--- src/rtl/matrix_result_streamer.sv ---
// Captures the nine result-matrix taps on a start pulse and streams them
// row-major over valid/ready, accumulating a checksum of accepted words.
module matrix_result_streamer #(
  parameter int unsigned DATA_W = 32,
  parameter int unsigned GAP    = 0,
  parameter int unsigned CSUM_W = DATA_W + 4
) (
  input  logic              clk,
  input  logic              reset,
  input  logic              start,
  input  logic [DATA_W-1:0] d11,
  input  logic [DATA_W-1:0] d12,
  input  logic [DATA_W-1:0] d13,
  input  logic [DATA_W-1:0] d21,
  input  logic [DATA_W-1:0] d22,
  input  logic [DATA_W-1:0] d23,
  input  logic [DATA_W-1:0] d31,
  input  logic [DATA_W-1:0] d32,
  input  logic [DATA_W-1:0] d33,
  input  logic              out_ready,
  output logic              out_valid,
  output logic [DATA_W-1:0] out_data,
  output logic [3:0]        out_index,
  output logic              busy,
  output logic              done,
  output logic [CSUM_W-1:0] checksum
);

  typedef enum logic [1:0] {IDLE, SEND, GAP_WAIT, DONE} state_t;

  // GAP-1 only matters when GAP > 0; guard keeps the constant in range.
  localparam logic [3:0] GAP_RELOAD = (GAP > 0) ? 4'(GAP - 1) : 4'd0;

  state_t                   state;
  logic [8:0][DATA_W-1:0]   snap;
  logic [3:0]               gap_cnt;
  logic [3:0]               next_idx;

  assign next_idx = out_index + 4'd1;

  always_ff @(posedge clk or posedge reset) begin
    if (reset) begin
      state     <= IDLE;
      snap      <= '0;
      gap_cnt   <= '0;
      out_valid <= 1'b0;
      out_data  <= '0;
      out_index <= '0;
      busy      <= 1'b0;
      done      <= 1'b0;
      checksum  <= '0;
    end else begin
      case (state)
        IDLE, DONE: begin
          if (start) begin
            snap      <= {d33, d32, d31, d23, d22, d21, d13, d12, d11};
            checksum  <= '0;
            done      <= 1'b0;
            busy      <= 1'b1;
            out_valid <= 1'b1;
            out_data  <= d11;
            out_index <= '0;
            state     <= SEND;
          end
        end
        SEND: begin
          if (out_ready) begin
            checksum <= checksum + CSUM_W'(out_data);
            if (out_index == 4'd8) begin
              out_valid <= 1'b0;
              busy      <= 1'b0;
              done      <= 1'b1;
              state     <= DONE;
            end else if (GAP == 0) begin
              out_index <= next_idx;
              out_data  <= snap[next_idx];
            end else begin
              out_valid <= 1'b0;
              gap_cnt   <= GAP_RELOAD;
              state     <= GAP_WAIT;
            end
          end
        end
        GAP_WAIT: begin
          if (gap_cnt == '0) begin
            out_index <= next_idx;
            out_data  <= snap[next_idx];
            out_valid <= 1'b1;
            state     <= SEND;
          end else begin
            gap_cnt <= gap_cnt - 4'd1;
          end
        end
        default: state <= IDLE;
      endcase
    end
  end

endmodule

--- config.mk ---
export PLATFORM = asap7
export DESIGN_NAME = matrix_result_streamer
export DESIGN_NICKNAME = d
export VERILOG_FILES = /design/src/rtl/matrix_result_streamer.sv
export SDC_FILE = /design/constraint.sdc
export NUM_CORES = 1
export LEC_CHECK = 0
export BUFFER_PORTS_ARGS = -buffer_cell BUFx2_ASAP7_75t_R
export CAP_MARGIN = 20
export CORE_ASPECT_RATIO = 0.5
export CORE_UTILIZATION = 35
export CORNER = BC
export DETAILED_ROUTE_END_ITERATION = 10
export PLACE_DENSITY = 0.51
export SETUP_SLACK_MARGIN = 5.0
export SYNTH_ARGS = -nofsm -noshare
export SYNTH_HDL_FRONTEND = slang
export SYNTH_SLANG_ARGS = --single-unit
--- constraint.sdc ---
# times in ps, capacitances in fF
create_clock -name clk -period 1160 [get_ports clk]
set_input_delay 232 -clock clk [delete_from_list [all_inputs] [get_ports clk]]
set_output_delay 232 -clock clk [all_outputs]
set_load 3 [all_outputs]
==> run summary, run 1 <==
Result of the run: finished, final reports clean
Setup slack on the worst flop-to-flop path: 645 ps
CP top delay family: buffers and inverters
Placement row count: 76
Delay of the slowest critical-path stage: 70 ps
Worst relative slew slack: 12.46%
Starting DRT DRC Count: 596
Post-CTS clock slew at the launch and capture registers of the worst setup and hold paths: 16 ps
CP Launch Point: start
Kind of critical path: in -> reg
Global placer's final weighted congestion: 0.5769
Worst endpoint required time: 1215 ps
Sequential element share of the synthesized area: 46.46%
Maximum Capacitance Violations: 0
Pre-CTS setup slack: 546.9 ps
Share of async-settable or async-resettable flops after synthesis: 100.0%
Pin slew with the least headroom to its limit: 280.1 ps
Residual overflow from global routing: 0
Signal arrival time at the worst endpoint: 641 ps
Count of inserted antenna diode cells: 0
Final cell count without fillers: 2834
Maximum number of buffers from clock root to sink: 3
CTS tree: done
Count of port buffers added during placement: 366
NumNets Final: 2922
Post-layout total power: 3.382 mW
Top Ports: 367
Type of the tightest min-delay check: reg -> reg
Switching power of the nets: 1.296 mW
Critical-path cell with the highest stage delay: BUFx3_ASAP7_75t_R
Post-Route Setup TNS: 0 ps
Total core area: 849.9 µm²
# placed instances: 2797
Time the worst path needs with I/O delays and setup: 585.9 ps
Library cell used as clock root buffer: BUFx8_ASAP7_75t_R
Average via count per standard cell: 7.746
Sequential power share: 31.1%
Power per cell area: 9686 nW/µm²
Synthesized area per cell: 0.1501 µm²
Global-route usage over all layers: 9.984%
Portion of the clock cycle consumed by the worst path in the final layout: 50.51%
Floorplan die width: 43.48 µm
Kind of launch point of the worst setup path: input pin
Logic gate share of total power: 57.7%
Filler Cell Count: 4301
Number of vias after detailed routing: 21950
Clock insertion delay at the later pin of the skew report: 77 ps
Upper clock frequency limit: 1707 MHz
Worst setup path endpoint: snap[241]$_DFFE_PP0P_
Count of antenna-violating nets left after detailed routing: 0
Area growth syn-to-layout: 16.00%
Initial standard-cell utilization of the core: 35.42%
CP Capture Type: flip-flop
Maximum number of pins on one net before global-route repair: 123
Final number of setup-violating endpoints: 0
Hold wc startpoint: done$_DFFE_PP0P_
R2r startpoint: state[0]$_DFFE_PP0P_
Number of synthesized register bits: 369
Distinct cell type count after synthesis: 42
Height of the die: 22.74 µm
Clock sink total: 369
Chain of cells forming the critical path: BUFx2 -> INVx1 -> OR3x4 -> BUFx3 -> BUFx6f -> BUFx16f -> NAND2x1 -> OA21x2
LEAKAGE: 176.6 nW
Hold buffer count at cts: 0
Endpoint of the most critical register-to-register path: snap[241]$_DFFE_PP0P_
Pre-Repair DR Iteration Count: 4
PnR worst setup slack: 574.1 ps
Primary FF master, synth: DFFASRHQNx1_ASAP7_75t_R
Switching fraction of total power: 38.31%
CP Depth: 8
Average wire per cell in the routed design: 2.990 µm
IR drop worst, VDD: 2417 µV
Reg2Reg Depth: 8
Final Max Tran Viols: 0
Number of global-route vias before repair: 19660
Post-CTS Resized: 0
Synth warn: 1
Synthesized instance count: 2006
RSZ-0062 raised after global routing: false
Hold Violations, Final: 0
Overall routed net length: 8474 µm
Post-route DRC: 0
Largest clock skew in the final design: 9.244 ps
CP Buf/Inv Count: 5
Final hold slack: 40.41 ps
Number of CTS-inserted buffers: 20
Part of the power in the clock network: 11.2%
Max H-tree Level: 1
Number of setup buffers added after CTS: 0
Die Outline Area: 988.6 µm²
Post-Syn Area: 301.0 µm²
Global-route wire length before repair: 12110 µm
Post-DP HPWL: 6083 µm
Internal power: 2.086 mW
Max FO, Critical Path: 82
Share of cells above drive strength 1: 41.92%
==> through the flow <==
stage	instance area, µm²	util [%]
after floorplan	317.1	-
after global placement	339.9	40.00
after detailed placement	340.2	40.02
after CTS	348.9	41.05
after global routing	349.2	41.09
final	349.2	41.09
==> sequential cells by signal, summed over array words and instances, names as in the netlist <==
| register | flops |
|---|---|
| out_valid | 1 |
| done | 1 |
| out_index | 4 |
| out_data | 32 |
| checksum | 36 |
| gap_cnt | 4 |
| state | 2 |
| snap | 288 |
| busy | 1 |
==> Yosys cell counts (2+ instances only) <==
cell                     number  area [µm²]
OA21x2_ASAP7_75t_R          417       42.56
DFFASRHQNx1_ASAP7_75t_R     369       139.9
NAND2x1_ASAP7_75t_R         319       27.91
BUFx2_ASAP7_75t_R           144       10.50
INVx1_ASAP7_75t_R            91       3.980
OAI21x1_ASAP7_75t_R          82       9.564
AO21x1_ASAP7_75t_R           80       6.998
OA211x2_ASAP7_75t_R          72       8.398
NOR2x1_ASAP7_75t_R           46       4.024
OR3x1_ASAP7_75t_R            43       3.762
OA22x2_ASAP7_75t_R           35       5.103
AO32x1_ASAP7_75t_R           34       3.966
XNOR2x2_ASAP7_75t_R          33       5.293
AND2x2_ASAP7_75t_R           32       2.799
AO22x1_ASAP7_75t_R           32       4.199
OR2x2_ASAP7_75t_R            28       2.449
MAJx2_ASAP7_75t_R            27       3.543
XOR2x2_ASAP7_75t_R           27       4.330
AND3x1_ASAP7_75t_R           25       2.187
AND4x1_ASAP7_75t_R           13       1.327
AOI21x1_ASAP7_75t_R          10       1.166
BUFx3_ASAP7_75t_R             7      0.6124
OR4x1_ASAP7_75t_R             5      0.5103
AOI211x1_ASAP7_75t_R          4      0.6998
AO221x1_ASAP7_75t_R           3      0.4374
OA31x2_ASAP7_75t_R            3      0.6561
XNOR2x1_ASAP7_75t_R           3      0.5249
AO211x2_ASAP7_75t_R           2      0.4666
AO31x2_ASAP7_75t_R            2      0.4666
AOI221x1_ASAP7_75t_R          2      0.4082
BUFx6f_ASAP7_75t_R            2      0.2916
NAND3x1_ASAP7_75t_R           2      0.3208
OA222x2_ASAP7_75t_R           2      0.3499
OAI22x1_ASAP7_75t_R           2      0.2916
==> cell families after synthesis <==
logic type | share of synthesized area [%]
compound gates | 28.53
xor+xnor | 3.371
fa+ha+maj | 1.245
simple gates | 15.27
other cells | 0.01453
buf+inv | 5.109
flops | 46.46
==> power by group through the flow <==
stage | clock [mW] | sequential, mW | combinational [mW]
2_1_floorplan | 0 | 1.03 | 1.72
3_3_place_gp | 0 | 1.07 | 1.94
3_5_place_dp | 0 | 1.06 | 1.94
4_1_cts | 0.385 | 1.05 | 1.95
5_1_grt | 0.399 | 1.07 | 2.04
6_report | 0.379 | 1.05 | 1.95
==> cell type report <==
class                   instances  area [µm²]  share of cell area [%]
clock buffers                  29       7.800                   2.234
clock inverters                 7      0.9331                  0.2672
inverters                      91       4.010                   1.148
multi-input cells            1392       145.8                   41.76
flip-flops and latches        369       139.9                   40.06
well taps                     191       5.570                   1.595
tie cells                     369       16.14                   4.622
repair buffers                386       29.04                   8.317
==> cells in the final DEF, fill, tap and decap left out, types with 28 or more instances in the layout <==
cell	instances
AO21x1_ASAP7_75t_R	80
AO32x1_ASAP7_75t_R	34
DFFASRHQNx1_ASAP7_75t_R	369
AO22x1_ASAP7_75t_R	32
BUFx2_ASAP7_75t_R	367
AND2x2_ASAP7_75t_R	32
NAND2x1_ASAP7_75t_R	318
OAI21x1_ASAP7_75t_R	82
OA211x2_ASAP7_75t_R	72
OR3x1_ASAP7_75t_R	42
XNOR2x2_ASAP7_75t_R	33
INVx1_ASAP7_75t_R	90
TIEHIx1_ASAP7_75t_R	369
OR2x2_ASAP7_75t_R	28
OA22x2_ASAP7_75t_R	35
NOR2x1_ASAP7_75t_R	46
OA21x2_ASAP7_75t_R	417
==> how the worst min path moves through the flow <==
stage	endpoint	slack, ps	cells past startpoint
finish	done$_DFFE_PP0P_	40	1
CTS	done$_DFFE_PP0P_	41	1
global placement	done$_DFFE_PP0P_	40	1
floorplan	done$_DFFE_PP0P_	38	1
detailed placement	done$_DFFE_PP0P_	40	1
global route	done$_DFFE_PP0P_	42	1
==> per-layer routing <==
| metal | GRT usage (%) | routed length [µm] | vias up |
|---|---|---|---|
| M7 | 0 | 0 | - |
| M6 | 0 | 0 | 0 |
| M5 | 4.337 | 652 | 0 |
| M4 | 2.109 | 589 | 378 |
| M3 | 17.82 | 3661 | 1183 |
| M2 | 25.21 | 3571 | 12580 |
| M1 | - | - | 7811 |
No activity file was read; power rests on OpenSTA's default activity.
==> run 2: changes to the inputs <==
--- a/config.mk
+++ b/config.mk
@@ -11,7 +11,7 @@
 export CORE_UTILIZATION = 35
 export CORNER = BC
 export DETAILED_ROUTE_END_ITERATION = 10
-export PLACE_DENSITY = 0.51
+export PLACE_DENSITY = 0.53
 export SETUP_SLACK_MARGIN = 5.0
 export SYNTH_ARGS = -nofsm -noshare
 export SYNTH_HDL_FRONTEND = slang
==> constraint.sdc (replaced) <==
# times in ps, capacitances in fF
create_clock -name clk -period 500 [get_ports clk]
set_input_delay 100 -clock clk [delete_from_list [all_inputs] [get_ports clk]]
set_output_delay 100 -clock clk [all_outputs]
set_load 3 [all_outputs]
==> run 2 against run 1 <==
Compared with the run above: sequential share of layout area is 0.065 points lower; critical path depth is 5 lower; via count is 3.5% higher; worst hold slack worse by 10 ps; clock power is 120% higher; global-route usage is 0.61 points higher; flip-flop and latch count stayed put; clock-buffer cell count is 2 lower; largest power group unchanged.
==> run summary, run 2 (synthesis gave the netlist of run 1 again) <==
Result of the run: finished, final reports clean (unchanged)
Final hold slack: 30.32 ps (was 40.41 ps)
Pin slew with the least headroom to its limit: 222.3 ps (was 280.1 ps)
Area growth syn-to-layout: 16.19% (was 16.00%)
RSZ-0062 raised after global routing: false (unchanged)
Commonest cells after routing, fill and taps aside: 417 x OA21x2_ASAP7_75t_R, 369 x DFFASRHQNx1_ASAP7_75t_R, 369 x TIEHIx1_ASAP7_75t_R, 369 x BUFx2_ASAP7_75t_R, 318 x NAND2x1_ASAP7_75t_R (was 417 x OA21x2_ASAP7_75t_R, 369 x DFFASRHQNx1_ASAP7_75t_R, 369 x TIEHIx1_ASAP7_75t_R)
CP Capture Type: output pin (was flip-flop)
Count of port buffers added during placement: 366 (unchanged)
Global placer's final weighted congestion: 0.5911 (was 0.5769)
Share of cells above drive strength 1: 42.14% (was 41.92%)
Post-CTS Resized: 0 (unchanged)
Height of the die: 22.74 µm (unchanged)
Kind of critical path: reg -> out (was in -> reg)
Chain of cells forming the critical path: BUFx6f -> INVx1 -> BUFx2 (was BUFx2 -> INVx1 -> OR3x4 -> BUFx3 -> BUFx6f -> BUFx16f -> NAND2x1 -> OA21x2)
Pre-Repair DR Iteration Count: 5 (was 4)
Count of antenna-violating nets left after detailed routing: 0 (unchanged)
Library cell used as clock root buffer: BUFx8_ASAP7_75t_R (unchanged)
Post-DP HPWL: 6574 µm (was 6083 µm)
Number of CTS-inserted buffers: 20 (unchanged)
Global-route wire length before repair: 12760 µm (was 12110 µm)
Portion of the clock cycle consumed by the worst path in the final layout: 79.40%
Average via count per standard cell: 7.989 (was 7.746)
Number of setup buffers added after CTS: 0 (unchanged)
Type of the tightest min-delay check: in -> async (was reg -> reg)
Placed Area: 341.5 µm² (was 340.2 µm²)
Global-route usage over all layers: 10.59% (was 9.984%)
Average wire per cell in the routed design: 3.154 µm (was 2.990 µm)
Kind of launch point of the worst setup path: flip-flop (was input pin)
Max FO, Critical Path: 65 (was 82)
Register ranked first by flip-flop count: snap (unchanged)
Maximum number of buffers from clock root to sink: 3 (unchanged)
Maximum Capacitance Violations: 0 (unchanged)
Starting DRT DRC Count: 773 (was 596)
Residual overflow from global routing: 0 (unchanged)
Largest clock skew in the final design: 9.479 ps (was 9.244 ps)
Initial standard-cell utilization of the core: 35.42% (unchanged)
Hold buffer count at cts: 0 (unchanged)
IR drop worst, VDD: 5408 µV (was 2417 µV)
Signal arrival time at the worst endpoint: 297 ps (was 641 ps)
Overall routed net length: 8969 µm (was 8474 µm)
Floorplan die width: 43.48 µm (unchanged)
Post-Route Setup TNS: 0 ps (unchanged)
Die Outline Area: 988.6 µm² (unchanged)
CTS tree: done (unchanged)
Max H-tree Level: 1 (unchanged)
Delay of the slowest critical-path stage: 95 ps (was 70 ps)
Total core area: 849.9 µm² (unchanged)
Number of global-route vias before repair: 19530 (was 19660)
Final cell area excluding filler cells: 349.8 µm² (was 349.2 µm²)
Max FFs per register: 288 (unchanged)
Post-CTS clock slew at the launch and capture registers of the worst setup and hold paths: 16 ps (about the same)
Placement row count: 76 (unchanged)
Worst endpoint required time: 400 ps (was 1215 ps)
Hold Violations, Final: 0 (unchanged)
Final number of setup-violating endpoints: 0 (unchanged)
LEAKAGE: 176.8 nW (was 176.6 nW)
Largest regs: snap (288), checksum (36), out_data (32) (unchanged)
Pre-CTS setup slack: 158.5 ps (was 546.9 ps)
Time the worst path needs with I/O delays and setup: 397.0 ps
Worst relative slew slack: 30.53% (was 12.46%)
Critical-path cell with the highest stage delay: INVx1_ASAP7_75t_R (was BUFx3_ASAP7_75t_R)
Power per cell area: 22340 nW/µm² (was 9686 nW/µm²)
Clock sink total: 369 (unchanged)
PnR worst setup slack: 103.0 ps (was 574.1 ps)
Final Max Tran Viols: 0 (unchanged)
Count of inserted antenna diode cells: 0 (unchanged)
Clock insertion delay at the later pin of the skew report: 76 ps (was 77 ps)
Post-layout total power: 7.813 mW (was 3.382 mW)
Top Ports: 367 (unchanged)
Maximum number of pins on one net before global-route repair: 97 (was 123)
NumNets Final: 2933 (was 2922)
Post-route DRC: 0 (unchanged)
Leading cell type in the layout, fill and taps excluded: OA21x2_ASAP7_75t_R (unchanged)
Upper clock frequency limit: 2519 MHz
Number of vias after detailed routing: 22720 (was 21950)
==> run 2: cell count changes in the layout (fill, tap and decap cells not counted), sizes merged <==
cell	before	now
CKINVDC	1	2
BUF	415	424
==> run 2: per-stage QoR <==
stage | util, % | cells
after floorplan | - | 2374
after global placement | 40.18 | 2809
after detailed placement | 40.18 | 2809
after CTS | 41.16 | 2844
after global routing | 41.16 | 2844
final | 41.16 | 2844
==> run 2: per-layer routing <==
layer  up-vias  routed length (µm)  global-route usage, %
M2       13010                3693                  26.99
M7           -                   0                      0
M4         380                 868                  3.043
M6           0                   0                      0
M1        7832                   -                      -
M3        1493                3916                  19.18
M5           4                 490                  3.127
==> run 2: worst paths after layout <==
path	startpoint	slack, ps	endpoint	cells after the start
worst max-delay path	out_index[1]$_DFFE_PP0P_	103	out_index[1]	3
worst min-delay path	reset	30	checksum[11]$_DFFE_PP0P_	2
worst max register to register	state[0]$_DFFE_PP0P_	144	snap[193]$_DFFE_PP0P_	6
worst min register to register	done$_DFFE_PP0P_	40	done$_DFFE_PP0P_	1
max in group asynchronous	reset	311	snap[39]$_DFFE_PP0P_	3
min in group clk	d23[9]	36	snap[169]$_DFFE_PP0P_	2
==> run 2: cell type report <==
class	instances	area, µm²
well taps	191	5.570
inverters	91	4.053
clock buffers	27	7.159
clock inverters	8	1.166
fillers	4330	500.1
multi-input cells	1392	145.8
flip-flops and latches	369	139.9
tie cells	369	16.14
repair buffers	397	29.98
==> run 2: power by group <==
group / total [mW] / switching (mW) / internal [mW] / leakage [nW]
Sequential: 2.47 / 0.530 / 1.94 / 45.1
Combinational: 4.51 / 2.08 / 2.43 / 124
Clock: 0.835 / 0.423 / 0.412 / 7.64
Total: 7.81 / 3.04 / 4.78 / 177
==> run 2: critical path, delay by kind of cell, from the launching register on <==
kind / cells / cell delay (ps)
buffers and inverters: 3 / 158
DFF: 1 / 47
